The PDK used here is ASAP7 with modified .lib files: the timing, capacitance and power values were changed, while the .lef, .gds and wire RC files are unchanged. All results below are for the modified .lib, and differ from what the original PDK gives.

--- config.mk ---
export PLATFORM = asap7
export DESIGN_NAME = cosine_datapath
export DESIGN_NICKNAME = d
export VERILOG_FILES = /design/src/rtl/cosine_datapath.sv
export SDC_FILE = /design/constraint.sdc
export NUM_CORES = 2
export LEC_CHECK = 0
export BC_NLDM_LIB_FILES = /design/modified/asap7sc7p5t_AO_RVT_FF_nldm_211120.lib /design/modified/asap7sc7p5t_INVBUF_RVT_FF_nldm_220122.lib /design/modified/asap7sc7p5t_OA_RVT_FF_nldm_211120.lib /design/modified/asap7sc7p5t_SIMPLE_RVT_FF_nldm_211120.lib /design/modified/asap7sc7p5t_SEQ_RVT_FF_nldm_220123.lib
export BUFFER_PORTS_ARGS = -buffer_cell BUFx4_ASAP7_75t_R
export CORE_ASPECT_RATIO = 0.75
export CORE_UTILIZATION = 30
export CORNER = BC
export CTS_CLUSTER_SIZE = 30
export DETAILED_ROUTE_END_ITERATION = 12
export SLEW_MARGIN = 20
export SYNTH_ARGS = -nofsm -noshare
export SYNTH_HDL_FRONTEND = slang
export SYNTH_SLANG_ARGS = --single-unit
--- constraint.sdc ---
# times in ps, capacitances in fF
create_clock -name clk -period 2610 [get_ports clk]
set_input_delay 522 -clock clk [delete_from_list [all_inputs] [get_ports clk]]
set_output_delay 522 -clock clk [all_outputs]
set_load 1 [all_outputs]
--- src/rtl/cosine_datapath.sv ---
// cosine_datapath: Taylor-series cos(x) datapath paced by the controlUnit state word; RANGE_REDUCE_EN folds x into [-PI, PI].
// Latency 2*N+1 cycles from start to done for N terms; no backpressure, stop tells controlUnit when to finish.
module cosine_datapath #(
  parameter int DATA_W    = 18,
  parameter int FRAC_W    = 15,
  parameter int MAX_TERMS = 8,
  parameter int EPS       = 2
) (
  input  logic                     clk,
  input  logic                     rst,
  input  logic [3:0]               state,
  input  logic signed [DATA_W-1:0] x_in,
  output logic                     stop,
  output logic signed [DATA_W-1:0] cos_out,
  output logic [DATA_W-1:0]        err_out,
  output logic                     done
);

  // term and x2 carry 4 extra integer bits: x^2/2 reaches ~8 at |x| = 4
  localparam int TW = DATA_W + 4;
  localparam int RF = FRAC_W + 8;
  localparam int PW = 2 * TW;
  localparam int QW = PW + RF;

  localparam logic signed [TW-1:0] ONE     = TW'(longint'(1) << FRAC_W);
  localparam logic [3:0]           K_MAX   = 4'(MAX_TERMS);
  localparam logic [TW-1:0]        EPS_T   = TW'(EPS);
  localparam logic signed [TW:0]   SUM_MAX = (TW+1)'((longint'(1) << (DATA_W-1)) - 1);
  localparam logic signed [TW:0]   SUM_MIN = ~SUM_MAX;
  localparam logic [TW-1:0]        ERR_MAX = TW'((longint'(1) << DATA_W) - 1);

  typedef enum logic [3:0] {
    ST_STANDBY  = 4'd0,
    ST_ALERT    = 4'd1,
    ST_START    = 4'd2,
    ST_ACCUM    = 4'd3,
    ST_DIST     = 4'd4,
    ST_REMULT   = 4'd5
  } cu_state_e;

  // Reciprocals carry 8 guard bits so rounding of 1/12 and 1/30 does not bias the result by tens of LSBs
  function automatic logic [RF-1:0] recip_val(input int i);
    longint d;
    if (i < 1 || i >= MAX_TERMS) return '0;
    d = longint'(2*i - 1) * longint'(2*i);
    return RF'(((longint'(1) << RF) + d / 2) / d);
  endfunction

  cu_state_e                st;
  logic signed [DATA_W-1:0] x_r, x_red, sum, sum_next;
  logic signed [TW-1:0]     x2, term, term_next;
  logic [TW-1:0]            term_abs;
  logic [3:0]               k;
  logic [RF-1:0]            recip_rom [16];
  logic signed [2*DATA_W-1:0] xr_w;
  logic signed [PW-1:0]     term_w, x2_w, p1;
  logic signed [QW-1:0]     p1_w, rcp_w;
  logic signed [TW:0]       sum_wide;
  logic [DATA_W-1:0]        err_next;

  for (genvar i = 0; i < 16; i++) begin : g_rom
    assign recip_rom[i] = recip_val(i);
  end

`ifdef RANGE_REDUCE_EN
  localparam int XW = DATA_W + 4;
  localparam longint PI_Q     = ((64'sd3373259426 * (longint'(1) << FRAC_W)) + (longint'(1) << 29)) >>> 30;
  localparam longint TWO_PI_Q = ((64'sd6746518852 * (longint'(1) << FRAC_W)) + (longint'(1) << 29)) >>> 30;
  localparam logic signed [XW-1:0] PI_X     = XW'(PI_Q);
  localparam logic signed [XW-1:0] TWO_PI_X = XW'(TWO_PI_Q);

  logic signed [XW-1:0] x_ext;

  always_comb begin
    x_ext = XW'(x_in);
    if (x_ext > PI_X)
      x_red = DATA_W'(x_ext - TWO_PI_X);
    else if (x_ext < -PI_X)
      x_red = DATA_W'(x_ext + TWO_PI_X);
    else
      x_red = x_in;
  end
`else
  assign x_red = x_in;
`endif

  assign st       = cu_state_e'(state);
  assign xr_w     = (2*DATA_W)'(x_r);
  assign term_abs = term[TW-1] ? -term : term;
  assign stop     = (k == 4'd0) | (term_abs < EPS_T) | (k == K_MAX);

  assign term_w    = PW'(term);
  assign x2_w      = PW'(x2);
  assign p1        = (term_w * x2_w) >>> FRAC_W;
  assign p1_w      = QW'(p1);
  assign rcp_w     = $signed(QW'(recip_rom[k]));
  assign term_next = TW'((-(p1_w * rcp_w)) >>> RF);

  assign sum_wide = (TW+1)'(sum) + (TW+1)'(term);
  assign sum_next = (sum_wide > SUM_MAX) ? SUM_MAX[DATA_W-1:0] :
                    (sum_wide < SUM_MIN) ? SUM_MIN[DATA_W-1:0] : sum_wide[DATA_W-1:0];
  assign err_next = (term_abs > ERR_MAX) ? '1 : term_abs[DATA_W-1:0];

  always_ff @(posedge clk) begin
    if (rst) begin
      x_r     <= '0;
      x2      <= '0;
      term    <= '0;
      sum     <= '0;
      k       <= '0;
      cos_out <= '0;
      err_out <= '0;
      done    <= 1'b0;
    end else begin
      done <= 1'b0;
      case (st)
        ST_START: begin
          x_r  <= x_red;
          term <= ONE;
          sum  <= '0;
          k    <= 4'd1;
        end
        // x2 is squared from the registered angle here, one stage ahead of the first remult
        ST_ACCUM: begin
          sum <= sum_next;
          x2  <= TW'((xr_w * xr_w) >>> FRAC_W);
        end
        ST_DIST: begin
          cos_out <= sum;
          err_out <= err_next;
          done    <= 1'b1;
        end
        ST_REMULT: begin
          term <= term_next;
          k    <= k + 4'd1;
        end
        default: ;
      endcase
    end
  end

endmodule

--- asap7_excerpts/config.mk ---
# From asap7/config.mk (excerpt)
# The design's config.mk overrides what is set with ?=.
export DONT_USE_CELLS          = *x1p*_ASAP7* *xp*_ASAP7*
export DONT_USE_CELLS          += SDF* ICG*
export IO_PLACER_H             ?= M4
export IO_PLACER_V             ?= M5
export MIN_ROUTING_LAYER       ?= M2
export MIN_CLK_ROUTING_LAYER   ?= M4
export MAX_ROUTING_LAYER       ?= M7
--- asap7_excerpts/tech.lef ---
# From asap7/lef/asap7_tech_1x_201209.lef (excerpt)
LAYER M1
  TYPE ROUTING ;
  DIRECTION VERTICAL ;
  PITCH 0.036 ;
  WIDTH 0.018 ;
END M1
LAYER M2
  TYPE ROUTING ;
  DIRECTION HORIZONTAL ;
  WIDTH 0.018 ;
  PITCH 0.045 0.036 ;
END M2
LAYER M3
  TYPE ROUTING ;
  DIRECTION VERTICAL ;
  PITCH 0.036 ;
  WIDTH 0.018 ;
END M3
LAYER M4
  TYPE ROUTING ;
  DIRECTION HORIZONTAL ;
  PITCH 0.048 ;
  WIDTH 0.024 ;
END M4
LAYER M5
  TYPE ROUTING ;
  DIRECTION VERTICAL ;
  PITCH 0.048 ;
  WIDTH 0.024 ;
END M5
LAYER M6
  TYPE ROUTING ;
  DIRECTION HORIZONTAL ;
  PITCH 0.064 ;
  WIDTH 0.032 ;
END M6
LAYER M7
  TYPE ROUTING ;
  DIRECTION VERTICAL ;
  PITCH 0.064 ;
  WIDTH 0.032 ;
  TYPE ROUTING ;
  DIRECTION VERTICAL ;
END M7
# From asap7/lef/asap7sc7p5t_28_R_1x_220121a.lef (excerpt)
SITE asap7sc7p5t
  CLASS CORE ;
  SIZE 0.054 BY 0.270 ;
END asap7sc7p5t
--- asap7_excerpts/setRC.tcl ---
# From asap7/setRC.tcl (excerpt)
# Resistance in kohm and capacitance in fF, per um of wire. Final timing uses extracted values instead.
set_layer_rc -layer M2 -resistance 4.62311E-02 -capacitance 1.84542E-01
set_layer_rc -layer M3 -resistance 3.63251E-02 -capacitance 1.53955E-01
set_layer_rc -layer M4 -resistance 2.03083E-02 -capacitance 1.89434E-01
set_layer_rc -layer M5 -resistance 1.93005E-02 -capacitance 1.71593E-01
set_layer_rc -layer M6 -resistance 1.18619E-02 -capacitance 1.76146E-01
set_layer_rc -layer M7 -resistance 1.25311E-02 -capacitance 1.47030E-01
set_wire_rc -signal -resistance 3.23151E-02 -capacitance 1.73323E-01
set_wire_rc -clock -resistance 5.13971E-02 -capacitance 1.44549E-01
--- asap7_excerpts/modified/cells.lib ---
/* Modified .lib (not the original ASAP7 values) */
/* An excerpt, not the whole library; the values are the modified ones that the flow read. Cells:
   for some kinds of gate, the type with the most instances after synthesis. Some cells of the worst
   setup path after layout are included. Some of that path's arcs have their delay table, with only
   the index points near the path's slews and loads. Where several tables fit an arc's edges, the
   slowest sets its delay; tables that set no delay on this path are left out. Further tables are
   examples, with their first few index points only. All files have the units and conditions of the
   first. Everything else is left out. */
/* /design/modified/asap7sc7p5t_AO_RVT_FF_nldm_211120.lib (modified) */
library (asap7sc7p5t_AO_RVT_FF_nldm_211120) {
  delay_model : table_lookup;
  capacitive_load_unit (1,ff);
  leakage_power_unit : "1pW";
  time_unit : "1ps";
  voltage_unit : "1V";
  nom_voltage : 0.77;
  lu_table_template (delay_template_7x7_x1) {
    variable_1 : input_net_transition;
    variable_2 : total_output_net_capacitance;
  }
  cell (AO21x1_ASAP7_75t_R) {
    area : 0.08748;
    leakage_power () {
      value : 161.57;
    }
    pin (Y) {
      direction : output;
      function : "(A1 * A2) + (B)";
    }
    pin (A1) {
      direction : input;
      capacitance : 0.644808;
    }
    pin (A2) {
      direction : input;
      capacitance : 0.65954;
    }
    pin (B) {
      direction : input;
      capacitance : 0.659842;
    }
  }
  cell (AO221x1_ASAP7_75t_R) {
    area : 0.1458;
    pin (Y) {
      direction : output;
      function : "(A1 * A2) + (B1 * B2) + (C)";
      timing () {
        related_pin : "C";
        timing_sense : positive_unate;
        timing_type : combinational;
        when : "(A1 * !A2 * !B1 * !B2)";
        cell_rise (delay_template_7x7_x1) {
          index_1 ("5, 10");
          index_2 ("0.72, 1.44");
          values ( \
            "7.81881, 9.11824", \
            "8.76479, 10.062" \
          );
        }
      }
    }
    pin (A1) {
      direction : input;
      capacitance : 0.545374;
    }
    pin (A2) {
      direction : input;
      capacitance : 0.50982;
    }
    pin (B1) {
      direction : input;
      capacitance : 0.593252;
    }
    pin (B2) {
      direction : input;
      capacitance : 0.559089;
    }
    pin (C) {
      direction : input;
      capacitance : 0.555788;
    }
  }
}
/* /design/modified/asap7sc7p5t_INVBUF_RVT_FF_nldm_220122.lib (modified) */
library (asap7sc7p5t_INVBUF_RVT_FF_nldm_211120) {
  lu_table_template (delay_template_7x7_x1) {
    variable_1 : input_net_transition;
    variable_2 : total_output_net_capacitance;
  }
  power_lut_template (power_template_7x7_x1) {
    variable_1 : input_transition_time;
    variable_2 : total_output_net_capacitance;
  }
  cell (BUFx2_ASAP7_75t_R) {
    area : 0.0729;
    leakage_power () {
      value : 185.264;
    }
    pin (Y) {
      direction : output;
      function : "A";
    }
    pin (A) {
      direction : input;
      capacitance : 0.582812;
    }
  }
  cell (BUFx3_ASAP7_75t_R) {
    area : 0.08748;
    pin (Y) {
      direction : output;
      function : "A";
      timing () {
        related_pin : "A";
        timing_sense : positive_unate;
        timing_type : combinational;
        cell_rise (delay_template_7x7_x1) {
          index_1 ("80, 160");
          index_2 ("11.52, 23.04, 46.08");
          values ( \
            "32.191, 41.8761, 61.0716", \
            "37.9955, 47.6151, 66.8916" \
          );
        }
      }
    }
    pin (A) {
      direction : input;
      capacitance : 0.700448;
    }
  }
  cell (INVx1_ASAP7_75t_R) {
    area : 0.04374;
    leakage_power () {
      value : 41.4226;
    }
    pin (Y) {
      direction : output;
      function : "!A";
      timing () {
        related_pin : "A";
        timing_sense : negative_unate;
        timing_type : combinational;
        cell_fall (delay_template_7x7_x1) {
          index_1 ("10, 20, 40, 80");
          index_2 ("2.88, 5.76");
          values ( \
            "10.3464, 16.3569", \
            "13.0666, 19.3368", \
            "17.0118, 24.7974", \
            "21.8591, 32.4205" \
          );
        }
      }
      internal_power () {
        related_pin : "A";
        rise_power (power_template_7x7_x1) {
          index_1 ("5, 10");
          index_2 ("0.72, 1.44");
          values ( \
            "0.167042, 0.172038", \
            "0.160833, 0.163839" \
          );
        }
      }
    }
    pin (A) {
      direction : input;
      capacitance : 0.950365;
    }
  }
}
/* /design/modified/asap7sc7p5t_OA_RVT_FF_nldm_211120.lib (modified) */
library (asap7sc7p5t_OA_RVT_FF_nldm_211120) {
  lu_table_template (delay_template_7x7_x1) {
    variable_1 : input_net_transition;
    variable_2 : total_output_net_capacitance;
  }
  cell (OA21x2_ASAP7_75t_R) {
    area : 0.10206;
    leakage_power () {
      value : 213.107;
    }
    pin (Y) {
      direction : output;
      function : "(A1 * B) + (A2 * B)";
      timing () {
        related_pin : "A2";
        timing_sense : positive_unate;
        timing_type : combinational;
        cell_fall (delay_template_7x7_x1) {
          index_1 ("5, 10");
          index_2 ("1.44, 2.88, 5.76");
          values ( \
            "11.4857, 13.1755, 15.9796", \
            "12.4358, 14.0909, 16.8924" \
          );
        }
      }
    }
    pin (A1) {
      direction : input;
      capacitance : 0.723478;
    }
    pin (A2) {
      direction : input;
      capacitance : 0.758733;
    }
    pin (B) {
      direction : input;
      capacitance : 0.744496;
    }
  }
}
/* /design/modified/asap7sc7p5t_SIMPLE_RVT_FF_nldm_211120.lib (modified) */
library (asap7sc7p5t_SIMPLE_RVT_FF_nldm_250407) {
  lu_table_template (delay_template_7x7) {
    variable_1 : input_net_transition;
    variable_2 : total_output_net_capacitance;
  }
  power_lut_template (power_template_7x7) {
    variable_1 : input_transition_time;
    variable_2 : total_output_net_capacitance;
  }
  cell (AND2x2_ASAP7_75t_R) {
    area : 0.08748;
    cell_leakage_power : 150.793;
    leakage_power () {
      value : 150.793;
    }
    pin (Y) {
      direction : output;
      function : "(A * B)";
    }
    pin (A) {
      direction : input;
      capacitance : 0.616424;
    }
    pin (B) {
      direction : input;
      capacitance : 0.628942;
    }
  }
  cell (AND3x1_ASAP7_75t_R) {
    area : 0.08748;
    pin (Y) {
      direction : output;
      function : "(A * B * C)";
      timing () {
        related_pin : "A";
        timing_sense : positive_unate;
        timing_type : combinational;
        cell_rise (delay_template_7x7) {
          index_1 ("10, 20");
          index_2 ("1.44, 2.88");
          values ( \
            "17.3167, 21.1821", \
            "19.533, 23.4106" \
          );
        }
      }
    }
    pin (A) {
      direction : input;
      capacitance : 0.712121;
    }
    pin (B) {
      direction : input;
      capacitance : 0.667567;
    }
    pin (C) {
      direction : input;
      capacitance : 0.703505;
    }
  }
  cell (FAx1_ASAP7_75t_R) {
    area : 0.20412;
    cell_leakage_power : 370.846;
    leakage_power () {
      value : 370.846;
    }
    pin (CON) {
      direction : output;
      function : "(!A * !B) + (!A * !CI) + (!B * !CI)";
      internal_power () {
        related_pin : "CI";
        rise_power (power_template_7x7) {
          index_1 ("5, 10, 20");
          index_2 ("0.72, 1.44, 2.88");
          values ( \
            "0.761125, 0.766367, 0.770228", \
            "0.749924, 0.758144, 0.765243", \
            "0.732299, 0.744289, 0.755919" \
          );
        }
      }
    }
    pin (SN) {
      direction : output;
      function : "(A * B * !CI) + (A * !B * CI) + (!A * B * CI) + (!A * !B * !CI)";
      timing () {
        related_pin : "B";
        timing_sense : positive_unate;
        timing_type : combinational;
        when : "(!A * CI)";
        cell_fall (delay_template_7x7) {
          index_1 ("20, 40, 80");
          index_2 ("0.72, 1.44, 2.88, 5.76");
          values ( \
            "21.5078, 28.0635, 40.835, 65.9087", \
            "25.4573, 32.3063, 45.256, 70.3956", \
            "31.2171, 39.1289, 53.4569, 79.3986" \
          );
        }
      }
      timing () {
        related_pin : "B";
        timing_sense : non_unate;
        timing_type : combinational;
        cell_fall (delay_template_7x7) {
          index_1 ("20, 40, 80");
          index_2 ("0.72, 1.44, 2.88, 5.76");
          values ( \
            "21.5078, 28.0635, 40.835, 65.9087", \
            "25.4573, 32.3063, 45.256, 70.3956", \
            "31.2171, 39.1289, 53.4569, 79.3986" \
          );
        }
      }
    }
    pin (A) {
      direction : input;
      capacitance : 2.94232;
    }
    pin (B) {
      direction : input;
      capacitance : 3.22845;
    }
    pin (CI) {
      direction : input;
      capacitance : 2.37786;
    }
  }
  cell (NAND2x1_ASAP7_75t_R) {
    area : 0.08748;
    cell_leakage_power : 96.3901;
    leakage_power () {
      value : 96.3901;
    }
    pin (Y) {
      direction : output;
      function : "(!A) + (!B)";
      timing () {
        related_pin : "A";
        timing_sense : negative_unate;
        timing_type : combinational;
        cell_rise (delay_template_7x7) {
          index_1 ("5, 10");
          index_2 ("2.88, 5.76, 11.52");
          values ( \
            "9.28152, 14.4807, 24.8072", \
            "10.4222, 15.6405, 25.9795" \
          );
        }
      }
    }
    pin (A) {
      direction : input;
      capacitance : 1.18688;
    }
    pin (B) {
      direction : input;
      capacitance : 1.1886;
    }
  }
  cell (NOR2x1_ASAP7_75t_R) {
    area : 0.08748;
    cell_leakage_power : 61.4697;
    leakage_power () {
      value : 61.4697;
    }
    pin (Y) {
      direction : output;
      function : "(!A * !B)";
      timing () {
        related_pin : "A";
        timing_sense : negative_unate;
        timing_type : combinational;
        cell_fall (delay_template_7x7) {
          index_1 ("80, 160, 320");
          index_2 ("5.76, 11.52, 23.04, 46.08");
          values ( \
            "30.93, 44.1761, 65.8346, 108.01", \
            "40.6164, 58.0392, 85.0759, 128.618", \
            "53.5511, 76.5176, 112.146, 166.927" \
          );
        }
      }
    }
    pin (A) {
      direction : input;
      capacitance : 1.47074;
    }
    pin (B) {
      direction : input;
      capacitance : 1.49066;
    }
  }
  cell (OR2x2_ASAP7_75t_R) {
    area : 0.08748;
    cell_leakage_power : 144.179;
    leakage_power () {
      value : 144.179;
    }
    pin (Y) {
      direction : output;
      function : "(A) + (B)";
    }
    pin (A) {
      direction : input;
      capacitance : 0.809508;
    }
    pin (B) {
      direction : input;
      capacitance : 0.806579;
    }
  }
  cell (OR3x1_ASAP7_75t_R) {
    area : 0.08748;
    pin (Y) {
      direction : output;
      function : "(A) + (B) + (C)";
      timing () {
        related_pin : "C";
        timing_sense : positive_unate;
        timing_type : combinational;
        cell_fall (delay_template_7x7) {
          index_1 ("5, 10");
          index_2 ("0.72, 1.44");
          values ( \
            "13.2312, 14.9512", \
            "13.8238, 15.5431" \
          );
        }
      }
    }
    pin (A) {
      direction : input;
      capacitance : 0.92171;
    }
    pin (B) {
      direction : input;
      capacitance : 0.864594;
    }
    pin (C) {
      direction : input;
      capacitance : 0.911238;
    }
  }
  cell (TIEHIx1_ASAP7_75t_R) {
    area : 0.04374;
    cell_leakage_power : 2.19671;
    leakage_power () {
      value : 2.19671;
    }
    pin (H) {
      direction : output;
      function : "1";
    }
  }
  cell (XNOR2x2_ASAP7_75t_R) {
    area : 0.16038;
    cell_leakage_power : 389;
    leakage_power () {
      value : 389;
    }
    pin (Y) {
      direction : output;
      function : "(A * B) + (!A * !B)";
      internal_power () {
        related_pin : "B";
        rise_power (power_template_7x7) {
          index_1 ("5, 10");
          index_2 ("1.44, 2.88");
          values ( \
            "1.06345, 1.08023", \
            "1.05329, 1.06906" \
          );
        }
      }
    }
    pin (A) {
      direction : input;
      capacitance : 1.41773;
    }
    pin (B) {
      direction : input;
      capacitance : 1.32879;
    }
  }
  cell (XOR2x2_ASAP7_75t_R) {
    area : 0.16038;
    pin (Y) {
      direction : output;
      function : "(A * !B) + (!A * B)";
      timing () {
        related_pin : "B";
        timing_sense : non_unate;
        timing_type : combinational;
        cell_rise (delay_template_7x7) {
          index_1 ("40, 80, 160");
          index_2 ("1.44, 2.88, 5.76, 11.52");
          values ( \
            "26.2249, 28.3142, 31.8867, 38.3174", \
            "31.3897, 33.4818, 37.0611, 43.4943", \
            "39.0262, 41.1224, 44.7093, 51.1579" \
          );
        }
      }
    }
    pin (A) {
      direction : input;
      capacitance : 1.30453;
    }
    pin (B) {
      direction : input;
      capacitance : 1.41708;
    }
  }
}
/* /design/modified/asap7sc7p5t_SEQ_RVT_FF_nldm_220123.lib (modified) */
library (asap7sc7p5t_SEQ_RVT_FF_nldm_220123) {
  lu_table_template (delay_template_7x7) {
    variable_1 : input_net_transition;
    variable_2 : total_output_net_capacitance;
  }
  cell (DFFHQNx1_ASAP7_75t_R) {
    area : 0.2916;
    leakage_power () {
      value : 224.54;
    }
    pin (QN) {
      direction : output;
      function : "IQN";
      timing () {
        related_pin : "CLK";
        timing_sense : non_unate;
        timing_type : rising_edge;
        cell_rise (delay_template_7x7) {
          index_1 ("10, 20");
          index_2 ("23.04, 46.08");
          values ( \
            "57.7538, 92.7205", \
            "59.247, 94.2193" \
          );
        }
      }
    }
    pin (CLK) {
      direction : input;
      capacitance : 0.652512;
    }
    pin (D) {
      direction : input;
      capacitance : 0.776687;
    }
    ff (IQN,IQNN) {
      clocked_on : "CLK";
      next_state : "!D";
    }
  }
}
(results with the modified .lib)
The excerpt's cells in the synthesized netlist
{ "synth_cells_by_type": {"columns": ["lib_cell", "count", "total_area_um2"], "rows": [
  ["INVx1", 1644, 71.909],
  ["FAx1", 981, 200.242],
  ["NOR2x1", 669, 58.524],
  ["XNOR2x2", 449, 72.011],
  ["NAND2x1", 362, 31.668],
  ["BUFx2", 359, 26.171],
  ["AND2x2", 233, 20.383],
  ["XOR2x2", 227, 36.406],
  ["OR2x2", 169, 14.784],
  ["AO21x1", 168, 14.697],
  ["DFFHQNx1", 120, 34.992],
  ["OA21x2", 105, 10.716],
  ["AND3x1", 102, 8.923],
  ["OR3x1", 69, 6.036],
  ["AO221x1", 46, 6.707],
  ["BUFx3", 3, 0.262],
  ["TIEHIx1", 1, 0.044],
  ["types not in the excerpt (29)", 638, 84.695],
  ["total", 6345, 699.169]
]} }

Slew, load and delay along the final worst setup path
Extracted parasitics: loads include the wires, and delays are computed at the effective capacitance, not at the whole load.
{ "layout_path_start": {"kind": "reg2reg", "launch_clk_at_ps": 49.5} }
{ "layout_path_arcs": {"columns": ["lib_cell", "pins", "edge_in_out", "wire_delay_in_ps", "input_transition_ps", "load_cap_fF", "arc_delay_ps", "t_out_ps"], "rows": [
  ["DFFHQNx1", "CLK->QN", "rise->rise", 0.0, 10.0, 30.54, 66.0, 115.5],
  ["BUFx3", "A->Y", "rise->rise", 6.2, 116.2, 37.04, 47.1, 168.8],
  ["NOR2x1", "A->Y", "rise->fall", 23.1, 105.6, 13.27, 51.6, 243.5],
  ["FAx1", "B->SN", "fall->fall", 1.3, 70.8, 5.46, 72.2, 317.0],
  ["INVx1", "A->Y", "fall->rise", 0.8, 79.1, 5.43, 35.7, 353.5],
  ["FAx1", "CI->CON", "rise->fall", 0.5, 46.5, 5.82, 31.4, 385.3],
  ["FAx1", "CON->SN", "fall->rise", 0.0, 47.9, 0.98, 13.7, 399.1],
  ["INVx1", "A->Y", "rise->fall", 0.1, 24.3, 2.98, 14.1, 413.2],
  ["FAx1", "A->CON", "fall->rise", 0.2, 18.4, 3.12, 21.3, 434.6],
  ["FAx1", "CON->SN", "rise->fall", 0.0, 37.3, 1.18, 11.3, 445.9],
  ["INVx1", "A->Y", "fall->rise", 0.1, 20.4, 3.25, 15.6, 461.6],
  ["FAx1", "B->SN", "rise->fall", 0.2, 21.6, 0.99, 24.3, 486.0],
  ["[17 not listed]", null, null, null, null, null, null, null],
  ["XOR2x2", "B->Y", "fall->rise", 0.9, 74.2, 1.37, 30.5, 1033.1],
  ["XNOR2x2", "B->Y", "rise->fall", 0.1, 7.9, 2.97, 22.3, 1055.5],
  ["FAx1", "A->SN", "fall->fall", 0.2, 10.8, 6.16, 64.0, 1119.7],
  ["XOR2x2", "B->Y", "fall->rise", 1.7, 89.6, 3.62, 35.1, 1156.6],
  ["NAND2x1", "A->Y", "rise->fall", 0.5, 13.7, 3.21, 8.4, 1165.4],
  ["OR2x2", "A->Y", "fall->fall", 0.2, 12.6, 2.34, 13.3, 1178.9],
  ["OR3x1", "C->Y", "fall->fall", 0.2, 7.0, 0.84, 13.7, 1192.7],
  ["OA21x2", "A2->Y", "fall->fall", 0.1, 6.2, 2.42, 12.6, 1205.5],
  ["NAND2x1", "A->Y", "fall->rise", 0.5, 7.6, 3.20, 10.3, 1216.2],
  ["AND3x1", "A->Y", "rise->rise", 0.5, 16.8, 2.32, 21.1, 1237.8],
  ["OA211x2", "A2->Y", "rise->rise", 0.1, 16.2, 0.58, 13.7, 1251.6],
  ["AO221x1", "C->Y", "rise->rise", 0.0, 5.3, 0.92, 8.2, 1259.8]
]} }
{ "layout_capture": {"t_arrival_ps": 1259.9, "required_time_ps": 2654.8, "path_slack_ps": 1394.8} }

(results with the modified .lib)
==> metrics.txt <==
Worst Path Required roughly 2700 ps; number of synthesized register bits 120; Initial DRC Count approximately 1.4k; DRC 0; post-cts resize count 0; RSZ-0062 raised after global routing false; final hold slack approximately 24 ps; die area between 0.002 and 0.003 mm²; mapped cell area between 600 and 700 µm²; max_cap viols 0; Leak Pwr approximately 1.2 µW; synth warn 1; core region area roughly 0.0023 mm²; Final setup viols 0; Clock Sinks 120; total congestion overflow 0; CTS Buf Count 17; cts hold-fix bufs 0; Worst Hold Class flop to flop; Max stage delay cell, worst path FAx1; max-slew headroom at the worst pin 29.80%; run status finished clean; Ports 62; Peak VDD IR around 700 µV; CTS tree done; DRT antenna net count 0; area delta synth->final 1.585%; Final Skew approximately 14 ps; Arr. time, crit path roughly 1300 ps; Crit Path Max Fanout 28; M3 wire len approximately 7.6 mm; drt wl/cell roughly 2.6 µm; Worst path most repeated cell FAx1; Syn Area/Cell ~0.11 µm²; Final Slew Violations 0; nets 7117; Core Util, Final between 30% and 40%; routability cong. about 0.6; Vias/cell about 7.5; M4 routed WL ~2.5 mm; WL M2 around 6.7 mm; post-synth top area cell FAx1; Seq/Total Area, Yosys under 10%; setup repair bufs after CTS 0; CP endpoint kind flop; Final min period between 1000 and 1500 ps; first-pass GRT wire length roughly 26 mm; setup TNS 0 ps; Diodes inserted 0; startpoint types flop; Die Wd between 50 and 60 µm; DPL Wire Length roughly 14 mm; number of H-tree levels 4; Die H 43.81 µm; slowest stage delay, CP 72 ps; library cells used by synthesis 46; Period Utilization, post-route between 40% and 50%; Initial Util 30.20%; final wirelength 16.99 mm; Setup CP Type flop to flop; Filler cells ~10k; Pwr Density 622.8 mW/mm²; largest net degree at the start of global routing slightly below 80; Root Buffer BUFx16f; largest cells by area after synthesis FAx1 (29%), XNOR2x2 (10%), INVx1 (10%); vias in the first global route 46.52k; Max Freq about 820 MHz; share of layout cells above drive strength 1 a little over a quarter; Hold Vio Cnt, Final 0; CTS max path bufs 2; routed vias 49.20k; Clock transition at path regs ~12 ps; number of cell rows approximately 150; Syn Inst Count 6345; port buffer count 61; clock latency on the worst-skew pair between 50 and 60 ps; Post-synth ARST share 0%; Yosys top cell area share approximately 29%; worst-margin pin slew approximately 220 ps; first-pass detailed-route iteration total 4; Main synth FF type DFFHQNx1; Total GRT Usage 8.071%
## metal layers
| layer | vias to the layer above | share of wire, % | GRT usage (%) |
|---|---|---|---|
| M7 | - | 0 | 0 |
| M2 | 29030 | 40 | 21.36 |
| M1 | 16300 | - | - |
| M5 | 6 | 0.63 | 0.4366 |
| M4 | 130 | 15 | 2.778 |
| M3 | 3733 | 45 | 14.88 |
| M6 | 0 | 0.047 | 0.02410 |
## Yosys cell counts, types with 2 or more instances
master    count
DFFHQNx1    120
BUFx2       359
BUFx6f        3
AO222x2      32
NOR2x1      669
NAND2x1     362
OA31x2        2
OA21x2      105
INVx1      1644
XNOR2x2     449
OR2x2       169
NAND3x1       5
FAx1        981
AND4x1       16
MAJx2       189
OR5x1        14
NOR3x1        5
OA222x2       8
BUFx3         3
OR4x1        17
AO211x2       4
AO221x1      46
XNOR2x1      10
OAI22x1      17
BUFx4f        2
OA221x2       4
XOR2x2      227
AO21x1      168
AOI221x1      8
OR3x1        69
AO32x1       51
AND3x1      102
AOI211x1      6
AOI22x1      21
AND5x1        7
AO31x2        5
AND2x2      233
OAI21x1      43
OA211x2      81
AO22x1       24
OA22x2       10
AOI21x1      51
## cell families (layout without fill, tap and decap cells)
logic type | count (synthesis) | in the layout | share of synthesized area [%]
AO/OA/AOI/OAI | 687 | 687 | 11.72
XOR/XNOR | 686 | 686 | 15.76
adder cells (fa/ha/maj) | 1170 | 1170 | 32.19
buffers and inverters | 2011 | 1785 | 14.16
flip-flops | 120 | 120 | 5.005
other | 2 | 8 | 0.01251
AND/OR/NAND/NOR | 1669 | 1669 | 21.16
## state kept, by name (all words and copies together), names as in the netlist
signal,count
done,1
err_out,18
x_r,18
k,4
cos_out,18
sum,18
term,22
x2,21
## metrics by stage
step	cells	total power (µW)	setup slack (ps)	cell area (µm²)
final	6589	442.3	1395	710.3
after global routing	6589	452.7	1361	710.3
after CTS	6586	442.1	1417	709.3
after detailed placement	6554	317.8	1419	699.9
after global placement	6535	314.6	1425	694.4
after floorplan	6351	287.1	1419	699.4
## area by class of cell
class | count | area (µm²) | area share (%)
well taps | 464 | 13.53 | 1.905
inverters | 1644 | 71.91 | 10.12
clock inverters | 13 | 1.662 | 0.2340
repair buffers | 109 | 14.94 | 2.104
clock buffers | 19 | 7.786 | 1.096
flip-flops and latches | 120 | 34.99 | 4.927
tie cells | 8 | 0.3499 | 0.04927
multi-input cells | 4212 | 565.1 | 79.56
## worst max-delay path, delay by kind of cell (launching register included)
family	cells	cell delay [ps]
and+or+nand+nor	8	179
xor gates and xnor gates	8	231
buffers and inverters	7	148
DFF	1	66
AOI/OAI and AO/OA	5	60
adders and majority gates	10	462
## cells in the final DEF, fill, tap and decap left out, types with 10 or more instances in the layout
master    instances
OR2x2           169
FAx1            981
INVx1          1644
AO22x1           24
AOI22x1          21
XOR2x2          227
OR5x1            14
AO21x1          168
BUFx16f          15
OR3x1            69
MAJx2           189
BUFx3            26
NAND2x1         362
AO32x1           51
AND2x2          233
BUFx4            61
OR4x1            17
BUFx24           16
XNOR2x1          10
DFFHQNx1        120
NOR2x1          669
XNOR2x2         449
OAI22x1          17
OA22x2           10
AND3x1          102
AOI21x1          51
OA211x2          81
OA21x2          105
OAI21x1          43
AND4x1           16
AO221x1          46
AO222x2          32
## report_power, final
| part | internal (µW) | switching, µW |
|---|---|---|
| Combinational | 95.5 | 141 |
| Clock | 77.0 | 47.5 |
| Sequential | 63.6 | 16.6 |
## final timing paths
check	endpoint	depth (start not counted)	slack [ps]	from
setup / recovery	term[19]	38	1395	term[21]
hold / removal	err_out[0]	1	24	err_out[0]
setup reg to reg	term[19]	38	1395	term[21]
hold reg to reg	err_out[0]	1	24	err_out[0]
No activity file was read; power rests on OpenSTA's default activity.
